**src/rtl/mul_operand_sequencer_pkg.sv**
```systemverilog
// Shared types for the multiplier operand sequencer: FSM states, bus width
// and the queued operand pair.
package mul_operand_sequencer_pkg;

  localparam int DATA_W = 16;

  typedef enum logic [2:0] {
    S_IDLE   = 3'd0,
    S_START  = 3'd1,
    S_LOAD_A = 3'd2,
    S_LOAD_B = 3'd3,
    S_WAIT   = 3'd4,
    S_OUT    = 3'd5,
    S_CLEAR  = 3'd6
  } state_e;

  typedef struct packed {
    logic [DATA_W-1:0] a;
    logic [DATA_W-1:0] b;
  } operand_t;

endpackage

```
**src/rtl/mul_operand_fifo.sv**
```systemverilog
// Operand-pair FIFO: power-of-two depth, registered occupancy count.
module mul_operand_fifo
  import mul_operand_sequencer_pkg::*;
#(
  parameter int DEPTH = 4
) (
  input  logic                    clk,
  input  logic                    rst,
  input  logic                    wr_en,
  input  logic [2*DATA_W-1:0]     wr_data,
  input  logic                    rd_en,
  output logic [2*DATA_W-1:0]     rd_data,
  output logic                    full,
  output logic                    empty,
  output logic [$clog2(DEPTH):0]  count
);

  localparam int PTR_W = $clog2(DEPTH);
  localparam int CNT_W = PTR_W + 1;

  logic [2*DATA_W-1:0] mem_q [DEPTH];
  logic [2*DATA_W-1:0] mem_d [DEPTH];
  logic [PTR_W-1:0]    wr_ptr_q, wr_ptr_d;
  logic [PTR_W-1:0]    rd_ptr_q, rd_ptr_d;
  logic [CNT_W-1:0]    count_q, count_d;
  logic                wr_fire, rd_fire;

  assign full    = (count_q == CNT_W'(DEPTH));
  assign empty   = (count_q == '0);
  assign count   = count_q;
  assign rd_data = mem_q[rd_ptr_q];

  always_comb begin
    wr_fire  = wr_en && !full;
    rd_fire  = rd_en && !empty;
    wr_ptr_d = wr_ptr_q;
    rd_ptr_d = rd_ptr_q;
    count_d  = count_q;
    mem_d    = mem_q;
    if (wr_fire) begin
      mem_d[wr_ptr_q] = wr_data;
      wr_ptr_d        = wr_ptr_q + 1'b1;
    end
    if (rd_fire) begin
      rd_ptr_d = rd_ptr_q + 1'b1;
    end
    case ({wr_fire, rd_fire})
      2'b10:   count_d = count_q + CNT_W'(1);
      2'b01:   count_d = count_q - CNT_W'(1);
      default: count_d = count_q;
    endcase
  end

  always_ff @(posedge clk) begin
    if (rst) begin
      wr_ptr_q <= '0;
      rd_ptr_q <= '0;
      count_q  <= '0;
    end else begin
      wr_ptr_q <= wr_ptr_d;
      rd_ptr_q <= rd_ptr_d;
      count_q  <= count_d;
    end
  end

  // Storage carries no reset; occupancy alone decides what is valid.
  always_ff @(posedge clk) begin
    mem_q <= mem_d;
  end

endmodule

```
**src/rtl/mul_operand_sequencer.sv**
```systemverilog
// Feeds queued operand pairs to the repeated-addition multiplier (start, A, B),
// waits for done under a watchdog, and returns the product over valid/ready.
module mul_operand_sequencer
  import mul_operand_sequencer_pkg::*;
#(
  parameter int DEPTH   = 4,
  parameter int TIMEOUT = 1024
) (
  input  logic              clk,
  input  logic              rst,
  input  logic              in_valid,
  output logic              in_ready,
  input  logic [DATA_W-1:0] in_a,
  input  logic [DATA_W-1:0] in_b,
  output logic              mul_start,
  output logic [DATA_W-1:0] mul_data,
  input  logic              mul_done,
  input  logic [DATA_W-1:0] mul_product,
  output logic              mul_clear,
  output logic              res_valid,
  input  logic              res_ready,
  output logic [DATA_W-1:0] res_product,
  output logic              res_err
);

  localparam int                WDOG_W    = $clog2(TIMEOUT);
  localparam logic [WDOG_W-1:0] WDOG_LAST = WDOG_W'(TIMEOUT - 1);

  state_e                  state_q, state_d;
  logic [WDOG_W-1:0]       wdog_q, wdog_d;
  logic [DATA_W-1:0]       res_product_q, res_product_d;
  logic                    res_err_q, res_err_d;
  logic                    pop;
  logic                    fifo_full, fifo_empty;
  logic [$clog2(DEPTH):0]  fifo_count;
  logic [2*DATA_W-1:0]     fifo_rd_data;
  operand_t                head;
  operand_t                in_pair;

  assign in_pair = '{a: in_a, b: in_b};
  assign head    = fifo_rd_data;

  mul_operand_fifo #(.DEPTH(DEPTH)) u_fifo (
    .clk     (clk),
    .rst     (rst),
    .wr_en   (in_valid),
    .wr_data (in_pair),
    .rd_en   (pop),
    .rd_data (fifo_rd_data),
    .full    (fifo_full),
    .empty   (fifo_empty),
    .count   (fifo_count)
  );

  assign in_ready    = !fifo_full;
  assign res_product = res_product_q;
  assign res_err     = res_err_q;

  always_comb begin
    state_d       = state_q;
    wdog_d        = wdog_q;
    res_product_d = res_product_q;
    res_err_d     = res_err_q;
    mul_start     = 1'b0;
    mul_data      = '0;
    mul_clear     = 1'b0;
    res_valid     = 1'b0;
    pop           = 1'b0;
    case (state_q)
      S_IDLE: begin
        if (fifo_count != '0) state_d = S_START;
      end
      S_START: begin
        mul_start = 1'b1;
        state_d   = S_LOAD_A;
      end
      S_LOAD_A: begin
        mul_data = head.a;
        state_d  = S_LOAD_B;
      end
      S_LOAD_B: begin
        mul_data = head.b;
        pop      = !fifo_empty;
        wdog_d   = '0;
        state_d  = S_WAIT;
      end
      // done takes priority over an expiring watchdog in the same cycle
      S_WAIT: begin
        if (mul_done) begin
          res_product_d = mul_product;
          res_err_d     = 1'b0;
          state_d       = S_OUT;
        end else if (wdog_q == WDOG_LAST) begin
          res_product_d = '0;
          res_err_d     = 1'b1;
          state_d       = S_OUT;
        end else begin
          wdog_d = wdog_q + 1'b1;
        end
      end
      S_OUT: begin
        res_valid = 1'b1;
        if (res_ready) state_d = S_CLEAR;
      end
      S_CLEAR: begin
        mul_clear = 1'b1;
        state_d   = S_IDLE;
      end
      default: state_d = S_IDLE;
    endcase
  end

  always_ff @(posedge clk) begin
    if (rst) begin
      state_q       <= S_IDLE;
      wdog_q        <= '0;
      res_product_q <= '0;
      res_err_q     <= 1'b0;
    end else begin
      state_q       <= state_d;
      wdog_q        <= wdog_d;
      res_product_q <= res_product_d;
      res_err_q     <= res_err_d;
    end
  end

endmodule
```
**config.mk**
```make
export PLATFORM = ihp-sg13g2
export DESIGN_NAME = mul_operand_sequencer
export DESIGN_NICKNAME = d
export VERILOG_FILES = /design/src/rtl/mul_operand_sequencer_pkg.sv /design/src/rtl/mul_operand_fifo.sv /design/src/rtl/mul_operand_sequencer.sv
export SDC_FILE = /design/constraint.sdc
export NUM_CORES = 1
export LEC_CHECK = 0
export ABC_AREA = 1
export BUFFER_PORTS_ARGS = -buffer_cell sg13g2_buf_4
export CORE_MARGIN = 20
export CORE_UTILIZATION = 55
export DETAILED_ROUTE_END_ITERATION = 16
export PLACE_DENSITY = 0.78
export SLEW_MARGIN = 20
export SYNTH_ARGS = -nofsm -noshare
export SYNTH_HDL_FRONTEND = slang
export SYNTH_SLANG_ARGS = --single-unit
```
**constraint.sdc**
```tcl
create_clock -name clk -period 1.9 [get_ports clk]
set_input_delay 0.38 -clock clk [delete_from_list [all_inputs] [get_ports clk]]
set_output_delay 0.38 -clock clk [all_outputs]
set_load 0.01 [all_outputs]
```
; Yosys cells after proc, flatten, opt, wreduce, memory -nomap -nowiden
; Index checks and enable logic that the tools add are counted.
[totals]
register_bits = 165
latchBits = 0
mem_bits_rw = 0
romBits = 0
in_bits = 53
out_inout_bits = 37
elab_cells = 74
mem_count = 0
[op_classes]
add_sub_neg = 5
multipliers = 0
div_mod_pow = 0
order_cmp = 3
eq_ne = 15
n_shift = 0
n_mux = 24
bitwise_logic = 2
reduce_logical = 14
[ops]
columns = op, count
row1 = bitwise mux 128 bit, 1
row2 = two-way mux 32 bit, 3
row3 = binary-select mux 32 bit (select 2 bit), 1
row4 = demux 32 bit (select 2 bit), 1
row5 = two-way mux 16 bit, 2
row6 = case mux 16 bit (2 select lines), 1
row7 = two-way mux 10 bit, 2
row8 = case mux 10 bit (2 select lines), 1
row9 = case mux 3 bit (6 select lines), 1
row10 = == test 3 bit (second input constant), 4
row11 = two-way mux 3 bit, 4
row12 = adder 10 x 1 -> 10 bit (second input constant), 1
row13 = == test 10 bit (second input constant), 1
row14 = inequality test 2 bit (second input constant), 4
row15 = == test 3 x 2 -> 1 bit (second input constant), 2
row16 = >= comparator 3 bit (second input constant), 2
row17 = logical NOT 3 bit, 2
row18 = two-way mux 1 bit, 6
row19 = NOT 2 -> 3 bit, 2
row20 = case mux 3 bit (2 select lines), 1
row21 = AND reduction 3 bit, 2
row22 = nonzero test 2 bit, 3
row23 = adder 2 x 1 -> 2 bit (second input constant), 2
row24 = adder 3 x 1 -> 3 bit (second input constant), 1
row25 = 10 further kinds, 13

; Logic depth before layout (Yosys ltp)
; Gate-level depths: netlist of the first run.
[depth]
word_depth = 6
ltp_mapped = 11
ltp_nobuf = 10

; By module
; Synthesis of the first run repeated with hierarchy kept, for this count alone.
[hier_totals]
cells_unflattened = 925
hier_area_um2 = 14738.9
[by_module_without_submodules]
columns = module, instances, cells_per_inst, area_per_inst_um2, seq_area_each_um2
row1 = mul_operand_fifo, 1, 685, 11520.2, 6613.5
row2 = mul_operand_sequencer, 1, 240, 3218.7, 1469.7

; Worst setup path after synthesis of the first run
; Ideal clock, no wire load.
[synth_path]
kind = register to output
from = reg u_fifo.rd_ptr_q[0]
to = out mul_data[12]
arrival_ns = 0.948
required_ns = 1.520
slack_ns = 0.572
stages_incl_launch_ff = 8
path_cell_list = dfrbpq_1 > buf_1 > inv_1 > buf_1 > buf_1 > o21ai_1 > a21oi_1 > or2_1
[synth_via]
elab_chain_len = 5
[synth_lines]
columns = item, line_no
row1 = from (decl), mul_operand_fifo.sv:24  ; logic [PTR_W-1:0] rd_ptr_q, rd_ptr_d;
row2 = from (signal assigned), mul_operand_fifo.sv:61  ; rd_ptr_q <= rd_ptr_d;
row3 = NOT 2 -> 3 bit (not written as such), mul_operand_fifo.sv:31  ; assign rd_data = mem_q[rd_ptr_q];
row4 = binary-select mux 32 bit (select 2 bit), mul_operand_fifo.sv:31
row5 = two-way mux 32 bit (not written as such) (2 in a row), mul_operand_fifo.sv:31
row6 = case mux 16 bit (2 select lines), mul_operand_sequencer.sv:69  ; case (state_q)
row7 = to (decl), mul_operand_sequencer.sv:16  ; output logic [DATA_W-1:0] mul_data,
; No other way between the ends. The select of a mux whose other input is x is not followed.

; Worst setup path in the final report of the first run
[layout_path]
from = reg u_fifo.rd_ptr_q[0]
to = out mul_data[14]
; Same word-level chain as after synthesis.

==> run summary, run 1 <==
Largest net degree at the start of global routing -> 17
Vias per inst -> 5.38
Ys Warns -> 1
Req. time, crit path -> 1.52 ns
HPWL after DPL -> 21,100 um
Routability cong. -> 0.536
Area after DPL -> 17,200 um^2
Cts bufs inserted -> 49
Die Ht -> 202 um
CTS clk-pin slew, worst paths -> 0.03 ns
Synth area leaders -> dfrbpq_1 56%, o21ai_1 10%, nand2_1 9.8%
CTS tree -> done
Reg area -> 8090 um^2
Final WL -> 28,200 um
Global-route wire length before repair -> 44,700 um
Worst-case vdd ir drop -> 18,600 uV
Netlist cell types -> 24
Skew-Pair Late Insertion Delay -> 0.38 ns
Die ar. -> 40,900 um^2
CP Class -> flip-flop to output pin
# DRC -> 0
Critical path arrival -> 1.39 ns
Grt ovf -> 0
Final core occ -> 73.7%
CTS Sinks -> 165
Yosys top cell by area -> dfrbpq_1
R2r setup slk -> 0.24 ns
WHS -> 0.146 ns
# Taps -> 0
Minimum clock period -> 1.77 ns
Power per cell area -> 564 nW/um^2
Post-synth top flop -> dfrbpq_1
Clk root buf -> buf_8
Synth top area share -> 55.8%
Max Clk Rate -> 564 MHz
Crit start category -> flip-flop
# rows -> 42
Post-route ant nets -> 0
Final worst clock skew -> 0.0214 ns
Commonest non-fill, non-tap cell in the layout -> nand2_1
RSZ-0062 raised after global routing -> yes
# IOs -> 90
Fillcell total -> 1,214
Worst Hold Class -> primary input to flip-flop
Global Route Usage Sum -> 9.16%
Vias in the first global route -> 7,112
Max-slew headroom at the worst pin -> 86.3%
Tcrit/Tclk final -> 93.3%
DRT iter0 DRCs -> 424
Failing checks -> fanout limit
Static leakage -> 542 nW
Final instance area -> 18,900 um^2
Drt pass-1 iters -> 4
Final Hold Viols -> 0
Largest fanout on the critical path -> 7
Wire per inst -> 21.7 um
Synth Instances -> 954
Worst slew pin tran -> 0.344 ns
Status -> finished, violations left
Core area -> 25,700 um^2
Max-fanout violation count -> 1
Setup Viol. Count Final -> 0
Via Count -> 6,989
Die Width -> 202 um
Total Power -> 10.7 mW
Final nets -> 1,348
Clock buffer depth -> 3
CP Capture Type -> output pin
Register area share after synthesis -> 55.8%
Initial antenna violation count -> 0
Most frequent cells in the layout -> 196 x nand2_1, 165 x tiehi, 163 x o21ai_1, 163 x dfrbpq_1, 97 x buf_4
Max Cap Viol -> 0
Cts hold-fix bufs -> 0
Starting Density -> 56.4%
Syn Area/Cell -> 15.2 um^2
Multi-input logic area -> 5460 um^2
Flip-flop and latch count after synthesis -> 165
Area grow syn2layout -> 30.7%
Synthesized cell area -> 14,500 um^2
Layout cell share with drive strength beyond 1 -> 15.4%
Setup TNS Final -> 0 ns
Max-slew violation count -> 0
H-Tree Depth -> 5
# diodes -> 0
Port Buffers -> 89
## critical path, stage by stage (launching register included)
cell,delay (ns)
dfrbpq_2,0.22
buf_2,0.15
buf_1,0.17
nand2b_1,0.09
nand3_1,0.07
a21oi_2,0.07
or2_1,0.13
buf_4,0.08
## state kept, by name, indices dropped and copies added, names as in the netlist
name	flops
state_q	3
u_fifo.mem_q	128
res_err	1
u_fifo.rd_ptr_q	2
u_fifo.wr_ptr_q	2
res_product	16
u_fifo.count	3
wdog_q	10
## logic make-up after synthesis
family | count (synthesis) | synth area share (%)
simple gates | 373 | 20.9
compound gates | 259 | 16.3
flops | 165 | 55.8
buf+inv | 156 | 7.01
other cells | 1 | 0.0501
## power by group
part	internal, mW	total, mW	switching, mW
clock	2.50	3.64	1.13
sequential	5.66	5.92	0.256
combinational	0.513	1.12	0.605
total	8.68	10.7	2.00
## worst paths after layout
kind | start | end | depth (start not counted)
setup reg to reg | wdog_q[1]$_SDFFE_PP0P_ | wdog_q[4]$_SDFFE_PP0P_ | 11
hold / removal | rst | res_product[11]$_SDFFE_PP0P_ | 2
hold reg to reg | u_fifo.mem_q[92]$_DFFE_PP_ | u_fifo.mem_q[92]$_DFFE_PP_ | 2
setup / recovery | u_fifo.rd_ptr_q[0]$_SDFFE_PP0P_ | mul_data[14] | 7
## cell type report
type	count	share of cell area (%)
clock buffer	49	7.94
clock inverter	5	0.144
inverter	94	2.81
multi-input combinational	632	28.8
sequential	165	42.7
tie	165	6.32
timing repair buffer	188	11.3
## cells in the mapped netlist (4+ instances only)
cell type	instances
o21ai_1	163
nor3_1	13
buf_1	55
buf_2	4
a21oi_1	95
nand2_1	196
nand3_1	48
nand2_2	5
nor2_1	21
nand2b_1	66
inv_1	92
dfrbpq_1	165
or2_1	16
## metal layers
layer	up-vias	wire length, um	global-route usage (%)
Metal5	-	0	0
Metal1	3747	-	-
Metal3	121	12000	14.2
Metal4	0	767	0
Metal2	3121	15500	23.4
## metrics by stage
stage | cells | worst slack, ns
6_report | 1298 | 0.127
5_1_grt | 1298 | -0.0187
4_1_cts | 1296 | -0.0250
3_5_place_dp | 1242 | 0.183
3_3_place_gp | 1242 | 0.198
2_1_floorplan | 1118 | 0.572
## timing repair
action,4_1_cts,5_1_grt
setup endpoints to repair,16,16
cloned,0,0
resized for setup,13,34
setup buffers,0,2
pin swaps,0,2
(Power assumes the default switching activity.)
==> run 2: changes to the inputs <==
==> constraint.sdc (replaced) <==
create_clock -name clk -period 1.9 [get_ports clk]
set_input_delay 0.38 -clock clk [delete_from_list [all_inputs] [get_ports clk]]
set_output_delay 0.38 -clock clk [all_outputs]
set_load 0.005 [all_outputs]
==> run 2 against run 1 <==
  * The flow still finishes with violations (fanout limit)
  * Sequential cell count is the same
  * Worst hold slack gained 0.010 ns
  * Largest power group unchanged
  * Design area shrank 0.21%
  * Count of clock-buffer cells in the layout is the same
  * Maximum frequency shrank 2.5%
  * Final cell count shrank 0.23%
  * Combinational power is essentially flat
  * Clock skew shrank 0.016 ns
  * Via count shrank 0.16%
==> run summary, run 2 (synthesis gave the netlist of run 1 again) <==
R2r setup slk -> 0.29 ns (+0.05 ns)
Hold endpoint -> res_product[9]$_SDFFE_PP0P_
CP Cell Sequence -> inv_1 > nor3_2 > inv_2 > buf_2 > a21oi_1 > or2_1 > buf_4
Largest net degree at the start of global routing -> 17 (unchanged)
Global-route wire length before repair -> 45,400 um (+1.5%)
# Taps -> 0 (unchanged)
# IOs -> 90 (unchanged)
Biggest register -> u_fifo.mem_q
Final worst clock skew -> 0.00551 ns (-0.0158 ns)
RSZ-0062 raised after global routing -> yes
Worst-case vdd ir drop -> 11,300 uV (-39%)
# diodes -> 0 (unchanged)
Die Width -> 202 um (unchanged)
Total Power -> 10.7 mW (about the same)
Failing checks -> fanout limit
Clock buffer depth -> 3 (unchanged)
Wire per inst -> 22.4 um (+3.2%)
CP Class -> flip-flop to output pin
CP Capture Type -> output pin
# rows -> 42 (unchanged)
CTS Sinks -> 165 (unchanged)
CTS clk-pin slew, worst paths -> 0.03 ns (about the same)
CTS tree -> done
Drt pass-1 iters -> 4 (unchanged)
Max Cap Viol -> 0 (unchanged)
Status -> finished, violations left
Final WL -> 29,000 um (+3.0%)
Initial antenna violation count -> 0 (unchanged)
Tcrit/Tclk final -> 95.7% (+2.4 points)
Critical path arrival -> 1.44 ns (+0.05 ns)
Worst path slowest cell -> dfrbpq_1
Setup Viol. Count Final -> 0 (unchanged)
Grt ovf -> 0 (unchanged)
Final nets -> 1,345 (-0.22%)
Global Route Usage Sum -> 9.39% (+0.23 points)
Busiest grt layer -> Metal2
Vias per inst -> 5.39 (about the same)
Routing usage on Metal4 -> 0% (unchanged)
HPWL after DPL -> 21,800 um (+3.1%)
Minimum clock period -> 1.82 ns (+0.0462 ns)
Commonest non-fill, non-tap cell in the layout -> nand2_1
Max Clk Rate -> 550 MHz (-2.5%)
# DRC -> 0 (unchanged)
Max-slew headroom at the worst pin -> 85.2% (-1.0 points)
Vias in the first global route -> 7,014 (-1.4%)
Cts bufs inserted -> 49 (unchanged)
Clk root buf -> buf_8
Area grow syn2layout -> 30.4%
Pre-CTS setup slack -> 0.254 ns (+0.0708 ns)
Final instance area -> 18,900 um^2 (-0.21%)
Static leakage -> 552 nW (+1.7%)
Worst Hold Class -> primary input to flip-flop
RR Endpoint -> wdog_q[4]$_SDFFE_PP0P_
Largest fanout on the critical path -> 7 (unchanged)
Max-fanout violation count -> 1 (unchanged)
Post-route ant nets -> 0 (unchanged)
Metal3 usage -> 14.2% (-0.058 points)
Port Buffers -> 89 (unchanged)
Req. time, crit path -> 1.52 ns (about the same)
Layout cell share with drive strength beyond 1 -> 15.3% (-0.12 points)
Die ar. -> 40,900 um^2 (unchanged)
Die Ht -> 202 um (unchanged)
Fillcell total -> 1,179 (-2.9%)
Core area -> 25,700 um^2 (unchanged)
Worst slew pin tran -> 0.371 ns (+0.0263 ns)
Routability cong. -> 0.542 (+1.1%)
Worst setup margin -> 0.0813 ns (-0.0462 ns)
Power per cell area -> 565 nW/um^2 (+0.26%)
Max-slew violation count -> 0 (unchanged)
Setup TNS Final -> 0 ns (unchanged)
Skew-Pair Late Insertion Delay -> 0.37 ns (about the same)
Cts hold-fix bufs -> 0 (unchanged)
Metal2 track demand over resource -> 24.5% (+1.1 points)
WHS Path Cells -> 2 (unchanged)
Worst path top cell family by delay -> buffers and inverters
Crit start category -> flip-flop
H-Tree Depth -> 5 (unchanged)
Launch point of the worst reg-to-reg path -> wdog_q[1]$_SDFFE_PP0P_
Starting Density -> 56.4% (unchanged)
Final Hold Viols -> 0 (unchanged)
Via Count -> 6,978 (-0.16%)
DRT iter0 DRCs -> 386 (-9.0%)
Bufs and invs on worst path -> 4 (+1)
Hold_sp -> rst
Max reg flops -> 128 (unchanged)
Area after DPL -> 17,300 um^2 (+0.23%)
Slowest cell delay on critical path -> 0.23 ns (about the same)
Most frequent cells in the layout -> 196 x nand2_1, 165 x dfrbpq_1, 165 x tiehi
Reg2Reg Depth -> 11 (unchanged)
run 2: per-stage QoR:
stage	cells	utilization [%]	hold WS, ns
3_5_place_dp	1240	67.2	0.279
4_1_cts	1295	73.3	0.140
2_1_floorplan	1118	-	0.266
3_3_place_gp	1240	67.2	0.274
6_report	1295	73.6	0.156
5_1_grt	1295	73.6	0.135
run 2: where the power goes:
part           internal (mW)  switching [mW]
combinational          0.511           0.600
sequential              5.66           0.258
clock                   2.50            1.15
total                   8.67            2.01
run 2: timing repair:
action	CTS	global route
resized for setup	5	21
pin swaps	1	0
setup endpoints to repair	15	16
setup buffers	1	0
run 2: worst max-delay path by stage:
| stage | from | endpoint | slack, ns | cells after the start |
|---|---|---|---|---|
| 3_3_place_gp | in_valid | u_fifo.mem_q[23]$_DFFE_PP_ | 0.25 | 7 |
| 6_report | state_q[1]$_SDFFE_PP0P_ | mul_data[5] | 0.08 | 7 |
| 4_1_cts | state_q[1]$_SDFFE_PP0P_ | mul_data[6] | 0.006 | 7 |
| 5_1_grt | state_q[1]$_SDFFE_PP0P_ | mul_data[5] | -0.04 | 7 |
| 2_1_floorplan | u_fifo.rd_ptr_q[0]$_SDFFE_PP0P_ | mul_data[12] | 0.59 | 7 |
| 3_5_place_dp | state_q[0]$_SDFFE_PP0P_ | mul_data[11] | 0.25 | 7 |
run 2: area by class of cell:
| cell class | instances | area [um^2] | area share, % |
|---|---|---|---|
| repair buffers | 185 | 2140 | 11.3 |
| flip-flops and latches | 165 | 8080 | 42.8 |
| inverters | 94 | 526 | 2.78 |
| clock buffers | 49 | 1500 | 7.96 |
| multi-input cells | 632 | 5420 | 28.7 |
| clock inverters | 5 | 27.2 | 0.144 |
| tie cells | 165 | 1200 | 6.34 |
run 2: per-layer routing:
layer	part of all wire, %	wire [um]
Metal2	56	16300
Metal5	0	0
Metal3	42	12100
Metal4	2.1	616
==> run 3: changes to the inputs <==
- ABC_AREA: 1 -> unset
==> run 3 against run 2 <==
  * The run still ends with fanout limit unresolved
  * Register-to-register slack better by 0.13 ns
  * Setup slack better by 0.051 ns
  * Sequential share of layout area is 2.3 points higher
==> run summary, run 3 <==
Final core occ -> 72.8% (-0.78 points)
Final WL -> 23,700 um (-18%)
Worst Hold Class -> primary input to flip-flop
Biggest register -> u_fifo.mem_q
Initial antenna violation count -> 0 (unchanged)
Wire per inst -> 27.1 um (+21%)
Grt ovf -> 0 (unchanged)
Post-synth top flop -> dfrbpq_1
Status -> finished, violations left
Minimum clock period -> 1.77 ns (-0.0512 ns)
Max-slew headroom at the worst pin -> 84.8% (-0.46 points)
Worst path slowest cell -> mux4_1
CTS tree -> done
CP Class -> flip-flop to output pin
Final nets -> 923 (-31%)
Ys Warns -> 1 (unchanged)
Setup Buffers After CTS -> 0 (-1)
Final instance area -> 17,900 um^2 (-5.1%)
Setup Viol. Count Final -> 0 (unchanged)
Synth Instances -> 564 (-41%)
Flip-flop and latch count after synthesis -> 165 (unchanged)
Tcrit/Tclk final -> 93.0% (-2.7 points)
Setup TNS Final -> 0 ns (unchanged)
Synth top cells by count -> 165 x dfrbpq_1, 128 x mux2_1, 32 x mux4_1
Top-count cell post-synth -> dfrbpq_1
CP Cell Sequence -> buf_1 > mux4_1 > a22oi_1 > inv_1 > buf_4
Die ar. -> 39,700 um^2 (-2.9%)
Crit start category -> flip-flop
Largest net degree at the start of global routing -> 17 (unchanged)
Synthesized cell area -> 14,000 um^2 (-3.6%)
Drt pass-1 iters -> 4 (unchanged)
Netlist cell types -> 35 (+46%)
CTS clk-pin slew, worst paths -> 0.03 ns (about the same)
# IOs -> 90 (unchanged)
Clk root buf -> buf_8
Failing checks -> fanout limit
Max Cap Viol -> 0 (unchanged)
Worst path top cell family by delay -> buffers and inverters
Port Buffers -> 89 (unchanged)
CP Capture Type -> output pin
Syn Area/Cell -> 24.8 um^2 (+63%)
Max-slew violation count -> 0 (unchanged)
Layout cell share with drive strength beyond 1 -> 18.9% (+3.6 points)
Critical path arrival -> 1.39 ns (-0.05 ns)
Global Route Usage Sum -> 8.09% (-1.3 points)
Core area -> 24,600 um^2 (-4.1%)
# Taps -> 0 (unchanged)
RSZ-0062 raised after global routing -> no
Max reg flops -> 128 (unchanged)
Worst slew pin tran -> 0.382 ns (+0.0115 ns)
Routability cong. -> 0.486 (-10%)
Area grow syn2layout -> 28.3%
Fillcell total -> 1,005 (-15%)
Area after DPL -> 16,400 um^2 (-5.3%)
CTS Sinks -> 165 (unchanged)
# diodes -> 0 (unchanged)
Largest fanout on the critical path -> 7 (unchanged)
Most frequent cells in the layout -> 165 x tiehi, 164 x dfrbpq_1, 128 x mux2_1
Cts bufs inserted -> 49 (unchanged)
Static leakage -> 565 nW (+2.5%)
Reg area -> 8080 um^2 (about the same)
Starting Density -> 56.7% (+0.32 points)
Cts hold-fix bufs -> 0 (unchanged)
Vias in the first global route -> 5,382 (-23%)
Max-fanout violation count -> 1 (unchanged)
HPWL after DPL -> 17,900 um (-18%)
Global-route wire length before repair -> 36,900 um (-19%)
Synth top area share -> 57.9% (+2.1 points)
Die Ht -> 199 um (-1.4%)
Commonest non-fill, non-tap cell in the layout -> tiehi
Multi-input logic area -> 5260 um^2 (-3.1%)
Power per cell area -> 615 nW/um^2 (+8.8%)
Post-route ant nets -> 0 (unchanged)
Final worst clock skew -> 0.00536 ns (-0.000154 ns)
Vias per inst -> 5.63 (+4.4%)
Via Count -> 4,911 (-30%)
# rows -> 41 (-2.4%)
Clock buffer depth -> 3 (unchanged)
Yosys top cell by area -> dfrbpq_1
Register area share after synthesis -> 57.9% (+2.1 points)
H-Tree Depth -> 5 (unchanged)
Bufs and invs on worst path -> 3 (-1)
Skew-Pair Late Insertion Delay -> 0.37 ns (about the same)
Max Clk Rate -> 566 MHz (+2.9%)
Final Hold Viols -> 0 (unchanged)
R2r setup slk -> 0.42 ns (+0.13 ns)
Slowest cell delay on critical path -> 0.31 ns (+0.08 ns)
Req. time, crit path -> 1.52 ns (about the same)
Synth area leaders -> dfrbpq_1 58%, mux2_1 17%, mux4_1 8.7%
DRT iter0 DRCs -> 214 (-45%)
Die Width -> 199 um (-1.4%)
# DRC -> 0 (unchanged)
Worst-case vdd ir drop -> 11,000 uV (-3.1%)
==> run 3: changes by cell type after synthesis, moves of 13 or more <==
cell      delta
buf_1       -37
nand2b_1    -63
mux4_1      +32
a21o_1      +17
nand3_1     -41
nand2_1    -187
a22oi_1     +16
inv_1       -70
mux2_1     +128
o21ai_1    -151
or2_1       -13
and2_1      +22
a21oi_1     -73
==> run 3: per-layer routing <==
| metal | vias up | wire length (um) | track usage [%] |
|---|---|---|---|
| Metal1 | 2648 | - | - |
| Metal2 | 2206 | 12800 | 20.2 |
| Metal3 | 57 | 10600 | 12.9 |
| Metal4 | 0 | 327 | 0.0225 |
| Metal5 | - | 0 | 0 |
==> run 3: metrics by stage <==
stage                     cells  setup slack [ns]  hold slack, ns  power, mW
final                       873             0.132           0.211       11.0
after CTS                   873           0.00596           0.183       11.1
after floorplan             728             0.476           0.264       6.98
after global placement      819             0.283           0.275       7.36
after detailed placement    819             0.256           0.289       7.43
after global routing        873           0.00257           0.180       11.4
==> run 3: timing repair <==
item                       4_1_cts  5_1_grt
gates cloned                     0        0
setup endpoints to repair        8       13
resized for setup                3        7
==> run 3: logic make-up (layout without fill, tap and decap cells) <==
group | Yosys count | count (layout) | synth area share (%)
compound gates | 68 | 68 | 5.10
buf+inv | 70 | 215 | 4.51
flops | 165 | 165 | 57.9
mux | 160 | 160 | 25.4
other cells | 1 | 165 | 0.0520
xor+xnor | 5 | 5 | 0.520
simple gates | 95 | 95 | 6.60
==> run 3: final timing paths <==
path,to,cells after the start,start
max,mul_data[12],5,u_fifo.rd_ptr_q[0]$_SDFFE_PP0P_
min,u_fifo.mem_q[9]$_DFFE_PP_,2,in_b[9]
max reg2reg,u_fifo.mem_q[24]$_DFFE_PP_,5,u_fifo.count[0]$_SDFFE_PP0P_
min reg2reg,wdog_q[9]$_SDFFE_PP0P_,2,wdog_q[9]$_SDFFE_PP0P_
==> run 3: final cells by class <==
class	instances	area share [%]
Tie cell	165	6.68
Clock inverter	5	0.152
Sequential cell	165	45.1
Clock buffer	49	8.39
Multi-Input combinational cell	328	29.3
Timing Repair Buffer	137	9.61
Inverter	24	0.749
==> run 3: worst reg2reg max path, delay by kind of cell, from the launching register on <==
family	cells	stage delay, ns
AND/OR/NAND/NOR	2	0.46
flip-flops	1	0.25
buffers and inverters	1	0.30
AO/OA/AOI/OAI	1	0.16
multiplexers	1	0.19
==> run 3: report_power, final <==
group | switching [mW] | internal (mW)
registers | 0.324 | 5.84
clock network | 1.12 | 2.50
logic | 0.440 | 0.792
total | 1.88 | 9.14
